<file path="config.mk">
export PLATFORM = ihp-sg13g2
export DESIGN_NAME = mc_controller
export DESIGN_NICKNAME = d
export VERILOG_FILES = /design/src/rtl/mc_controller_pkg.sv /design/src/rtl/mc_controller_outdec.sv /design/src/rtl/mc_controller.sv
export SDC_FILE = /design/constraint.sdc
export NUM_CORES = 1
export LEC_CHECK = 0
export ABC_AREA = 1
export BUFFER_PORTS_ARGS = -buffer_cell sg13g2_buf_4
export CORE_AREA = 18 18 81 84
export DETAILED_ROUTE_END_ITERATION = 8
export DIE_AREA = 0 0 99 102
export GPL_ROUTABILITY_DRIVEN = 0
export HOLD_SLACK_MARGIN = 0.15
export PLACE_DENSITY = 0.51
export SYNTH_ARGS = -nofsm -noshare
export SYNTH_HDL_FRONTEND = slang
export SYNTH_SLANG_ARGS = --single-unit
export TNS_END_PERCENT = 20
</file>
<file path="constraint.sdc">
create_clock -name clk -period 2.5 [get_ports clk]
set_input_delay 0.625 -clock clk [delete_from_list [all_inputs] [get_ports clk]]
set_output_delay 0.625 -clock clk [all_outputs]
set_load 0.005 [all_outputs]
</file>
<file path="src/rtl/mc_controller_pkg.sv">
// Shared definitions for the multicycle controller: state encodings, opcodes
// and the bundled control-output record.
package mc_controller_pkg;

    typedef enum logic [3:0] {
        S_FETCH   = 4'd0,
        S_DECODE  = 4'd1,
        S_MEMADR  = 4'd2,
        S_MEMRD   = 4'd3,
        S_MEMWB   = 4'd4,
        S_MEMWR   = 4'd5,
        S_RTYPEEX = 4'd6,
        S_RTYPEWB = 4'd7,
        S_BEQEX   = 4'd8,
        S_ADDIEX  = 4'd9,
        S_ADDIWB  = 4'd10,
        S_JEX     = 4'd11
    } state_t;

    localparam logic [5:0] OP_RTYPE = 6'b000000;
    localparam logic [5:0] OP_LW    = 6'b100011;
    localparam logic [5:0] OP_SW    = 6'b101011;
    localparam logic [5:0] OP_BEQ   = 6'b000100;
    localparam logic [5:0] OP_ADDI  = 6'b001000;
    localparam logic [5:0] OP_J     = 6'b000010;

    typedef struct packed {
        logic       iord;
        logic       alusrca;
        logic       irwrite;
        logic       memwrite;
        logic       regwrite;
        logic       regdst;
        logic       memtoreg;
        logic       branch;
        logic       pcwrite;
        logic [1:0] pcsrc;
        logic [1:0] alusrcb;
        logic [1:0] aluop;
    } ctrl_t;

    function automatic logic op_legal(input logic [5:0] op);
        return (op == OP_RTYPE) || (op == OP_LW) || (op == OP_SW) ||
               (op == OP_BEQ) || (op == OP_ADDI) || (op == OP_J);
    endfunction

endpackage

</file>
<file path="src/rtl/mc_controller_outdec.sv">
// Per-state control output decode. Unused state encodings decode to all-zero
// so a corrupted state register cannot fire a write strobe.
module mc_outdec
    import mc_controller_pkg::*;
(
    input  logic [3:0] state,
    input  logic       mem_ready,
    output ctrl_t      ctrl
);

    always_comb begin
        ctrl = '0;
        case (state)
            S_FETCH: begin
                ctrl.alusrcb = 2'b01;
                ctrl.irwrite = mem_ready;
                ctrl.pcwrite = mem_ready;
            end
            S_DECODE: ctrl.alusrcb = 2'b11;
            S_MEMADR: begin
                ctrl.alusrca = 1'b1;
                ctrl.alusrcb = 2'b10;
            end
            S_MEMRD: ctrl.iord = 1'b1;
            S_MEMWB: begin
                ctrl.memtoreg = 1'b1;
                ctrl.regwrite = 1'b1;
            end
            S_MEMWR: begin
                ctrl.iord     = 1'b1;
                ctrl.memwrite = 1'b1;
            end
            S_RTYPEEX: begin
                ctrl.alusrca = 1'b1;
                ctrl.aluop   = 2'b10;
            end
            S_RTYPEWB: begin
                ctrl.regdst   = 1'b1;
                ctrl.regwrite = 1'b1;
            end
            S_BEQEX: begin
                ctrl.alusrca = 1'b1;
                ctrl.aluop   = 2'b01;
                ctrl.pcsrc   = 2'b01;
                ctrl.branch  = 1'b1;
            end
            S_ADDIEX: begin
                ctrl.alusrca = 1'b1;
                ctrl.alusrcb = 2'b10;
            end
            S_ADDIWB: ctrl.regwrite = 1'b1;
            S_JEX: begin
                ctrl.pcsrc   = 2'b10;
                ctrl.pcwrite = 1'b1;
            end
            default: ctrl = '0;
        endcase
    end

endmodule

</file>
<file path="src/rtl/mc_controller.sv">
// Multicycle CPU main controller: state register, next-state logic and
// output wiring around the mc_outdec decoder.
//
// state     | meaning
// FETCH     | read instruction, PC+4; waits on mem_ready
// DECODE    | register read, branch target compute
// MEMADR    | effective address for lw/sw
// MEMRD     | data memory read; waits on mem_ready
// MEMWB     | load result to register file
// MEMWR     | data memory write; waits on mem_ready
// RTYPEEX   | ALU operation per funct
// RTYPEWB   | ALU result to rd
// BEQEX     | compare and conditional PC update
// ADDIEX    | rs + immediate
// ADDIWB    | ALU result to rt
// JEX       | jump target to PC
module mc_controller
    import mc_controller_pkg::*;
#(
    parameter int STATE_W = 4
)
(
    input  logic       clk,
    input  logic       rst,
    input  logic [5:0] op,
    input  logic       zero,
    input  logic       mem_ready,
    output logic       iord,
    output logic       alusrca,
    output logic       irwrite,
    output logic       memwrite,
    output logic       regwrite,
    output logic       regdst,
    output logic       memtoreg,
    output logic       branch,
    output logic       pcwrite,
    output logic       pcen,
    output logic       illegal_op,
    output logic [1:0] pcsrc,
    output logic [1:0] alusrcb,
    output logic [1:0] aluop
);

    if (STATE_W != 4) begin : g_state_w_check
        $error("mc_controller: STATE_W must be 4");
    end

    logic [STATE_W-1:0] state_q;
    logic [STATE_W-1:0] state_d;
    ctrl_t              ctrl;

    always_ff @(posedge clk) begin
        if (rst) state_q <= S_FETCH;
        else     state_q <= state_d;
    end

    always_comb begin
        state_d = S_FETCH;
        case (state_q)
            S_FETCH:  state_d = mem_ready ? S_DECODE : S_FETCH;
            S_DECODE: begin
                case (op)
                    OP_LW, OP_SW: state_d = S_MEMADR;
                    OP_RTYPE:     state_d = S_RTYPEEX;
                    OP_BEQ:       state_d = S_BEQEX;
                    OP_ADDI:      state_d = S_ADDIEX;
                    OP_J:         state_d = S_JEX;
                    default:      state_d = S_FETCH;
                endcase
            end
            S_MEMADR:  state_d = (op == OP_SW) ? S_MEMWR : S_MEMRD;
            S_MEMRD:   state_d = mem_ready ? S_MEMWB : S_MEMRD;
            S_MEMWR:   state_d = mem_ready ? S_FETCH : S_MEMWR;
            S_RTYPEEX: state_d = S_RTYPEWB;
            S_ADDIEX:  state_d = S_ADDIWB;
            default:   state_d = S_FETCH;
        endcase
    end

    mc_outdec u_outdec (
        .state     (state_q),
        .mem_ready (mem_ready),
        .ctrl      (ctrl)
    );

    assign iord       = ctrl.iord;
    assign alusrca    = ctrl.alusrca;
    assign irwrite    = ctrl.irwrite;
    assign memwrite   = ctrl.memwrite;
    assign regwrite   = ctrl.regwrite;
    assign regdst     = ctrl.regdst;
    assign memtoreg   = ctrl.memtoreg;
    assign branch     = ctrl.branch;
    assign pcwrite    = ctrl.pcwrite;
    assign pcsrc      = ctrl.pcsrc;
    assign alusrcb    = ctrl.alusrcb;
    assign aluop      = ctrl.aluop;
    // Branch resolution must reach the PC enable in the same cycle as zero.
    assign pcen       = ctrl.pcwrite | (ctrl.branch & zero);
    assign illegal_op = (state_q == S_DECODE) && !op_legal(op);

endmodule

</file>
==> results of run 1 <==
==> cell usage after synthesis, drive strengths merged <==
| master | number |
|---|---|
| a21o | 2 |
| a21oi | 5 |
| buf | 2 |
| dfrbpq | 4 |
| inv | 16 |
| nand2 | 21 |
| nand2b | 3 |
| nand3 | 13 |
| nand4 | 1 |
| nor2 | 22 |
| nor2b | 3 |
| nor3 | 3 |
| tiehi | 1 |
==> power breakdown <==
part           switching [mW]  internal [mW]  total (mW)
sequential           0.000931         0.0883      0.0893
combinational          0.0164         0.0193      0.0357
clock                  0.0150         0.0234      0.0385
==> path summary, 6_finish.rpt <==
check,cells past startpoint,slack (ns),to,startpoint
min,2,0.38,state_q[3],state_q[3]
min reg2reg,2,0.38,state_q[3],state_q[3]
max reg2reg,6,1.61,state_q[1],state_q[3]
max,6,0.71,illegal_op,op[0]
==> area by class of cell <==
cell class	count	area share [%]
inverters	16	7.00
tie cells	4	2.15
clock buffers	3	2.02
multi-input cells	73	46.3
flip-flops and latches	4	14.5
repair buffers	26	28.0
==> cells by family (layout without fill, tap and decap cells) <==
group	count (synthesis)	in the layout	share of synthesized area [%]
AND/OR/NAND/NOR	66	66	58.5
buffers and inverters	18	45	11.6
AO/OA/AOI/OAI	7	7	8.14
flip-flops	4	4	20.9
other	1	4	0.775
==> worst max-delay path: stages <==
cell and delay [ns]:
buf_4 0.06, nor3_1 0.14, nand3_1 0.13, nand3_1 0.08
nor2_1 0.04, buf_4 0.07
==> layer usage <==
| metal | vias to the layer above | global-route usage [%] | wire length (um) |
|---|---|---|---|
| Metal5 | - | 0 | 0 |
| Metal4 | 0 | 0 | 9 |
| Metal3 | 3 | 6.17 | 1210 |
| Metal2 | 276 | 8.56 | 1150 |
| Metal1 | 358 | - | - |
==> per-stage QoR <==
stage / cell area, um2 / util, %
6_report: 1350 / 33.6
5_1_grt: 1350 / 33.6
4_1_cts: 1350 / 33.6
3_5_place_dp: 1320 / 32.9
3_3_place_gp: 1320 / 32.9
2_1_floorplan: 958 / -
==> metrics.md, run 1 <==
| Metric | Value |
|---|---|
| Synth Area per Inst | `9.75 um2` |
| Post-route insts no fill | `126` |
| Slew margin rel. | `94.0%` |
| Synthesized flop and latch total | `4` |
| Detailed-route wire length per cell | `~19 um` |
| Pre-CTS worst setup slack | `0.727 ns` |
| Setup Skew | `0.000690 ns` |
| DIE AREA | `around 10000 um2` |
| Post-DP HPWL | `approximately 2100 um` |
| Worst-path fanout max | `3` |
| Synth area leaders | `dfrbpq_1, nand2_1, nor2_1, nand3_1, inv_1` |
| Placed instance count | `123` |
| Tcrit/Tclk final | `between 70% and 80%` |
| Hold/Removal Path Class | `reg -> reg` |
| Final #Nets | `138` |
| Grt ovf | `0` |
| Vias in the first global route | `681` |
| Share of cells above drive strength 1 | `between 30 and 40%` |
| Total Neg Setup Slack | `0 ns` |
| Root Driver | `buf_2` |
| CTS clk-pin slew, worst paths | `about 0.030 ns` |
| FF/Latch Area | `just under 200 um2` |
| Upper clock frequency limit | `between 500 and 600 MHz` |
| Mapped Area | `roughly 940 um2` |
| CP Capture Type | `primary output` |
| Max-cap viol count | `0` |
| Tot Pwr | `0.163 mW` |
| Cts bufs inserted | `3` |
| Post-synth top area share | `a little over a fifth` |
| WHS | `around 0.38 ns` |
| CTS Hold Bufs | `0` |
| Longest Clk Path Bufs | `2` |
| # rows | `17` |
| Post-CTS Setup Bufs | `0` |
| Post-DRT Antenna Nets | `0` |
| DR vias/cell | `5.06` |
| Fillers | `295` |
| Worst-Skew Late Latency | `0.13 ns` |
| Leak | `170 nW` |
| Crit Path Class | `in -> out` |
| Cell accounting for the most synthesized area | `dfrbpq_1` |
| CP Launch Type | `input port` |
| Tap cells | `0` |
| Port Buffers | `26` |
| Commonest non-fill, non-tap cell in the layout | `buf_4` |
| Max-fanout violation count | `0` |
| DR iter-0 viols | `68` |
| First-pass GRT wire length | `4080 um` |
| Top Registers | `state_q: 4 flops` |
| Syn. warnings | `1` |
| CORE AREA | `4010 um2` |
| IO Count | `27` |
| Biggest register | `state_q` |
| Outcome | `complete, no violations` |
| Multi-input gate area | `between 600 and 700 um2` |
| Sequential area share after synthesis | `20.9%` |
| Diode count | `0` |
| GRT Total Usage | `3.63%` |
| Post-synthesis cell type count | `18` |
| Final WL | `2370 um` |
| DR pass1 iterations | `4` |
| Remaining DRCs | `0` |
| Largest net degree at the start of global routing | `8` |
| Setup ws final | `0.713 ns` |
| Fin crit period | `1.79 ns` |
| Die H | `102 um` |
| Final setup fails | `0` |
| Initial antenna violation count | `0` |
| Initial Util | `23.3%` |
| H-tree levels | `1` |
| Most frequent cells in the layout | `buf_4, nor2_1, nand2_1` |
| Worst Tran Pin Value | `0.151 ns` |
| Die width | `between 90 and 100 um` |
| CTS tree | `done` |
| Synthesis-to-layout area growth | `44.0%` |
| CP required | `1.88 ns` |
| Syn Inst Count | `96` |
| Fin. Hold Viols | `0` |
| Post_cts resized | `0` |
| CP arrival | `1.16 ns` |
| Max FFs per register | `4` |
| Worst vdd ir | `about 1600 uV` |
| RSZ-0062 raised after global routing | `false` |
| DR vias | `637` |
| Clock sinks | `4` |
| Final max-slew violation count | `0` |
| PD cells | `about 120 nW/um2` |
(Power assumes the default switching activity.)
==> inputs of run 2 (changes only) <==
PLACE_DENSITY = 0.52   (was 0.51)
clock period = 1.6 ns   (was 2.5 ns; I/O delays follow)
==> metrics.md, run 2 (synthesized netlist as in run 1, its figures left out) <==
| Metric | Value |
|---|---|
| Max-fanout violation count | `0 (unchanged)` |
| Largest net degree at the start of global routing | `8 (unchanged)` |
| Most frequent cells in the layout | `buf_4, nor2_1, nand2_1` |
| Cts bufs inserted | `3 (unchanged)` |
| Metal4 routed WL | `14 um (+56%)` |
| PD cells | `189 nW/um2 (+56%)` |
| Pre-CTS worst setup slack | `0.278 ns (-0.448 ns)` |
| Worst vdd ir | `2360 uV (+52%)` |
| Worst-Skew Late Latency | `0.13 ns (about the same)` |
| WHS | `0.377 ns (-0.000568 ns)` |
| Placed instance count | `123 (unchanged)` |
| Initial Util | `23.3% (unchanged)` |
| Initial antenna violation count | `0 (unchanged)` |
| H-tree levels | `1 (unchanged)` |
| Diode count | `0 (unchanged)` |
| Clk pwr share | `23.2% (-0.3 points)` |
| Max-cap viol count | `0 (unchanged)` |
| Post-CTS Setup Bufs | `0 (unchanged)` |
| Share of cells above drive strength 1 | `31.0% (unchanged)` |
| CP Launch Type | `flop` |
| DR vias | `622 (-2.4%)` |
| Commonest non-fill, non-tap cell in the layout | `buf_4` |
| First-pass GRT wire length | `3940 um (-3.4%)` |
| Setup ws final | `0.209 ns (-0.504 ns)` |
| Max FFs per register | `4 (unchanged)` |
| CP required | `1.20 ns (-0.68 ns)` |
| Top Registers | `state_q: 4 flops` |
| Detailed-route wire length per cell | `19.0 um (+1.2%)` |
| Outcome | `complete, no violations` |
| Fin. Hold Viols | `0 (unchanged)` |
| CORE AREA | `4010 um2 (unchanged)` |
| Tot Pwr | `0.254 mW (+56%)` |
| Final WL | `2400 um (+1.2%)` |
| Remaining DRCs | `0 (unchanged)` |
| RSZ-0062 raised after global routing | `false` |
| Hold/Removal Path Class | `reg -> reg` |
| Final setup fails | `0 (unchanged)` |
| CTS Hold Bufs | `0 (unchanged)` |
| Root Driver | `buf_2` |
| Crit Path Class | `reg -> out` |
| Worst-path fanout max | `7 (+4)` |
| Fin crit period | `between 1 and 1.5 ns` |
| Post_cts resized | `0 (unchanged)` |
| Clock sinks | `4 (unchanged)` |
| Worst Tran Pin Value | `0.149 ns (-0.00121 ns)` |
| Cell Int Power | `0.205 mW (+56%)` |
| GRT Total Usage | `3.53% (-0.10 points)` |
| Combinational share of power | `21.9% (about the same)` |
| CTS tree | `done` |
| IO Count | `27 (unchanged)` |
| Vias in the first global route | `681 (unchanged)` |
| Post-DP HPWL | `2110 um (+1.1%)` |
| Setup Skew | `0.000887 ns (+0.000197 ns)` |
| Leak | `170 nW (unchanged)` |
| CTS clk-pin slew, worst paths | `0.03 ns (about the same)` |
| Tcrit/Tclk final | `between 80% and 90%` |
| DR vias/cell | `4.94 (-2.4%)` |
| Synthesis-to-layout area growth | `44.0% (unchanged)` |
| Total Neg Setup Slack | `0 ns (unchanged)` |
| Flop pwr share | `54.9% (+0.3 points)` |
| Post-DRT Antenna Nets | `0 (unchanged)` |
| Final #Nets | `138 (unchanged)` |
| Die width | `99 um (unchanged)` |
| Post-route insts no fill | `126 (unchanged)` |
| Tap cells | `0 (unchanged)` |
| Final max-slew violation count | `0 (unchanged)` |
| Upper clock frequency limit | `between 700 and 800 MHz` |
| Biggest register | `state_q` |
| CP arrival | `0.99 ns (-0.17 ns)` |
| # rows | `17 (unchanged)` |
| DR pass1 iterations | `4 (unchanged)` |
| Top sig layer | `Metal4` |
| Grt ovf | `0 (unchanged)` |
| Metal2 Wirelength | `1210 um (+4.8%)` |
| CP Capture Type | `primary output` |
| DR iter-0 viols | `23 (-66%)` |
| Slew margin rel. | `94.0% (about the same)` |
| DIE AREA | `10100 um2 (unchanged)` |
| Longest Clk Path Bufs | `2 (unchanged)` |
| Psw | `0.0494 mW (+53%)` |
| Port Buffers | `26 (unchanged)` |
| Sw Ratio | `19.4% (-0.33 points)` |
| Die H | `102 um (unchanged)` |
| DR WL Metal3 | `1170 um (-2.7%)` |
## run 2: worst paths after layout
check	slack (ns)	endpoint	start	depth (start not counted)
setup / recovery	0.21	illegal_op	state_q[3]	6
hold reg to reg	0.38	state_q[3]	state_q[3]	2
setup reg to reg	0.72	state_q[0]	state_q[2]	6
hold / removal	0.38	state_q[3]	state_q[3]	2
## run 2: power groups by stage
stage | Sequential (mW) | Combinational, mW | Clock (mW)
floorplan | 0.140 | 0.0236 | 0
global placement | 0.141 | 0.0564 | 0
detailed placement | 0.141 | 0.0563 | 0
CTS | 0.140 | 0.0566 | 0.0612
global route | 0.140 | 0.0629 | 0.0681
finish | 0.140 | 0.0558 | 0.0589
## run 2: routing by layer
metal,vias to the layer above,track usage (%)
Metal5,-,0
Metal4,0,0
Metal2,264,8.37
Metal1,354,-
Metal3,4,5.95
## run 2: metrics by stage
step	util, %	area [um2]
floorplan	-	958
global placement	32.9	1320
detailed placement	32.9	1320
CTS	33.6	1350
global route	33.6	1350
finish	33.6	1350
## run 2: area by class of cell
type | instances | area, um2
multi-input combinational | 73 | 624
tie | 4 | 29.0
fill | 293 | 2660
sequential | 4 | 196
inverter | 16 | 94.3
clock buffer | 3 | 27.2
timing repair buffer | 26 | 377
## run 2: critical path, cell delays in order, from the launching register on
cell	delay, ns
dfrbpq_1	0.23
nor2_2	0.16
nand2_1	0.13
inv_1	0.06
nand3_1	0.09
nor2_1	0.08
buf_4	0.10
==> inputs of run 3 (changes only) <==
ABC_AREA = unset   (was 1)
PLACE_DENSITY = 0.53   (was 0.52)
SLEW_MARGIN = 20   (was unset)
==> metrics.md, run 3 <==
| Metric | Value |
|---|---|
| Syn. warnings | `1 (unchanged)` |
| Setup ws final | `0.171 ns (-0.0382 ns)` |
| Tap cells | `0 (unchanged)` |
| CTS tree | `done` |
| RSZ-0062 raised after global routing | `false` |
| Die H | `102 um (unchanged)` |
| Syn Inst Count | `85 (-11%)` |
| Synth area leaders | `dfrbpq_1, nor3_1, a21oi_1, o21ai_1, nor2_1` |
| Clock sinks | `4 (unchanged)` |
| Max-cap viol count | `0 (unchanged)` |
| Main flop type after synthesis | `dfrbpq_1` |
| Root Driver | `buf_2` |
| Share of cells above drive strength 1 | `27.6% (-3.4 points)` |
| Most frequent cells in the layout | `buf_4, nor3_1, nor2_1, o21ai_1, a21oi_1` |
| Pre-CTS worst setup slack | `0.173 ns (-0.105 ns)` |
| Most instantiated cells after synthesis | `nor3_1, a21oi_1, nor2_1, o21ai_1` |
| Worst Tran Pin Value | `0.209 ns (+0.0594 ns)` |
| Post-DP HPWL | `2090 um (-0.86%)` |
| GRT Total Usage | `3.79% (+0.26 points)` |
| DR WL Metal3 | `1010 um (-14%)` |
| PD cells | `195 nW/um2 (+3.2%)` |
| Cell Int Power | `0.210 mW (+2.8%)` |
| Fin crit period | `1.43 ns (+0.0382 ns)` |
| Max FFs per register | `4 (unchanged)` |
| Vias in the first global route | `702 (+3.1%)` |
| Final setup fails | `0 (unchanged)` |
| CP Launch Type | `input port` |
| Worst-Skew Late Latency | `0.14 ns (about the same)` |
| Die width | `99 um (unchanged)` |
| Remaining DRCs | `0 (unchanged)` |
| Sequential area share after synthesis | `20.1% (-0.82 points)` |
| DR vias | `643 (+3.4%)` |
| Combinational share of power | `24.6% (+2.7 points)` |
| Worst R2R Start | `state_q[0]` |
| CTS clk-pin slew, worst paths | `0.03 ns (about the same)` |
| Slew margin rel. | `91.7% (-2.4 points)` |
| DR vias/cell | `5.54 (+12%)` |
| Most frequent cell after synthesis | `nor3_1` |
| Fin. Hold Viols | `0 (unchanged)` |
| Tot Pwr | `0.268 mW (+5.6%)` |
| Detailed-route wire length per cell | `21.4 um (+13%)` |
| Total Neg Setup Slack | `0 ns (unchanged)` |
| R2R setup slack | `0.54 ns (-0.18 ns)` |
| CP Capture Type | `primary output` |
| Upper clock frequency limit | `700 MHz (-2.7%)` |
| DR pass1 iterations | `4 (unchanged)` |
| Flop pwr share | `52.2% (-2.7 points)` |
| WHS | `0.362 ns (-0.0148 ns)` |
| Metal2 Wirelength | `1460 um (+21%)` |
| Cell accounting for the most synthesized area | `dfrbpq_1` |
| Grt ovf | `0 (unchanged)` |
| Biggest register | `state_q` |
| Final max-slew violation count | `0 (unchanged)` |
| Synth Area per Inst | `11.5 um2 (+18%)` |
| Cts bufs inserted | `3 (unchanged)` |
| Cell depth of the worst hold path | `2 (unchanged)` |
| Longest Clk Path Bufs | `2 (unchanged)` |
| Setup Skew | `0.00136 ns (+0.000473 ns)` |
| Final #Nets | `128 (-7.2%)` |
| Outcome | `complete, no violations` |
| Worst reg-to-reg path cell count | `5 (-1)` |
| Worst setup path startpoint | `op[2]` |
| Sw Ratio | `21.6% (+2.2 points)` |
| CTS Hold Bufs | `0 (unchanged)` |
| Metal4 routed WL | `17 um (+21%)` |
| Synthesized flop and latch total | `4 (unchanged)` |
| Placed instance area | `1340 um2 (+1.8%)` |
| Initial Util | `24.3% (+0.95 points)` |
| Synthesis-to-layout area growth | `41.5%` |
| Worst-path fanout max | `7 (unchanged)` |
| Mapped Area | `974 um2 (+4.1%)` |
| Hold Path Sink | `state_q[3]` |
| Post-synth top area share | `20.1% (-0.82 points)` |
| Top Registers | `state_q: 4 flops` |
| CORE AREA | `4010 um2 (unchanged)` |
| Final instance area | `1380 um2 (+2.3%)` |
| Largest net degree at the start of global routing | `9 (+1)` |
| IO Count | `27 (unchanged)` |
| Crit Path Class | `in -> out` |
| # rows | `17 (unchanged)` |
| Worst vdd ir | `461 uV (-80%)` |
| Psw | `0.0579 mW (+17%)` |
| Port Buffers | `26 (unchanged)` |
| Post-synthesis cell type count | `28 (+10)` |
| DR iter-0 viols | `60 (+160%)` |
| CP arrival | `1.03 ns (+0.04 ns)` |
| Post_cts resized | `0 (unchanged)` |
| Final WL | `2490 um (+3.7%)` |
| Min-delay src | `state_q[0]` |
| H-tree levels | `1 (unchanged)` |
| Initial antenna violation count | `0 (unchanged)` |
| Post-CTS Setup Bufs | `0 (unchanged)` |
| Clk pwr share | `23.2% (about the same)` |
| Leak | `170 nW (-0.44%)` |
| RR Endpoint | `state_q[0]` |
| Hold/Removal Path Class | `reg -> reg` |
| Max-fanout violation count | `0 (unchanged)` |
| CP required | `1.20 ns (about the same)` |
| Commonest non-fill, non-tap cell in the layout | `buf_4` |
| First-pass GRT wire length | `4220 um (+7.1%)` |
| Diode count | `0 (unchanged)` |
| Tcrit/Tclk final | `89.3% (+2.4 points)` |
| Post-DRT Antenna Nets | `0 (unchanged)` |
| DIE AREA | `10100 um2 (unchanged)` |
[run 3: changes by cell type in the layout (fill, tap and decap cells not counted), sizes merged, moves of 2 or more]
cell / previous run / this run
nor4: 0 / 4
nand2: 21 / 2
nor3: 3 / 11
nand3: 13 / 3
inv: 16 / 5
or2: 0 / 3
a22oi: 0 / 3
xnor2: 0 / 2
nand2b: 3 / 5
a21oi: 5 / 8
nor2: 22 / 8
o21ai: 0 / 8
buf: 29 / 35
[run 3: cell families (layout without fill, tap and decap cells)]
logic type      after synthesis  count (layout)  share of synthesized area, %
flops                         4               4                          20.1
simple gates                 44              44                          43.0
buf+inv                      12              40                          10.2
mux                           1               1                          1.86
xor+xnor                      3               3                          4.47
other cells                   1               4                         0.745
compound gates               20              20                          19.5
[run 3: through the flow]
step / utilization, % / cells
after global routing: 34.4 / 116
after detailed placement: 33.5 / 113
final: 34.4 / 116
after floorplan: - / 88
after global placement: 33.5 / 113
after CTS: 34.2 / 116
[run 3: area by class of cell]
| type | instances | area [um2] |
|---|---|---|
| clock buffers | 3 | 27.2 |
| fillers | 281 | 2630 |
| inverters | 5 | 27.2 |
| multi-input cells | 68 | 679 |
| flip-flops and latches | 4 | 196 |
| tie cells | 4 | 29.0 |
| repair buffers | 32 | 421 |
[run 3: power by group through the flow]
stage               logic (mW)  registers (mW)  clock network [mW]
finish                  0.0660           0.140              0.0622
global route            0.0733           0.141              0.0709
CTS                     0.0659           0.140              0.0633
detailed placement      0.0656           0.142                   0
global placement        0.0657           0.142                   0
floorplan               0.0319           0.140                   0
[run 3: worst max-delay path by stage]
stage | slack, ns | end
2_1_floorplan | 0.42 | illegal_op
3_3_place_gp | 0.20 | illegal_op
3_5_place_dp | 0.17 | illegal_op
4_1_cts | 0.12 | pcen
5_1_grt | 0.09 | pcen
6_report | 0.17 | illegal_op
[run 3: critical path: stages]
cell and delay [ns]:
buf_4 0.07, xor2_1 0.10, o21ai_1 0.13, nor3_1 0.06
nor4_1 0.12, buf_4 0.14
[run 3: layer usage]
layer   GRT usage, %  vias to the layer above  share of wire (%)
Metal1             -                      359                  -
Metal2          10.1                      280                 59
Metal3          5.54                        4                 41
Metal4             0                        0               0.68
Metal5             0                        -                  0
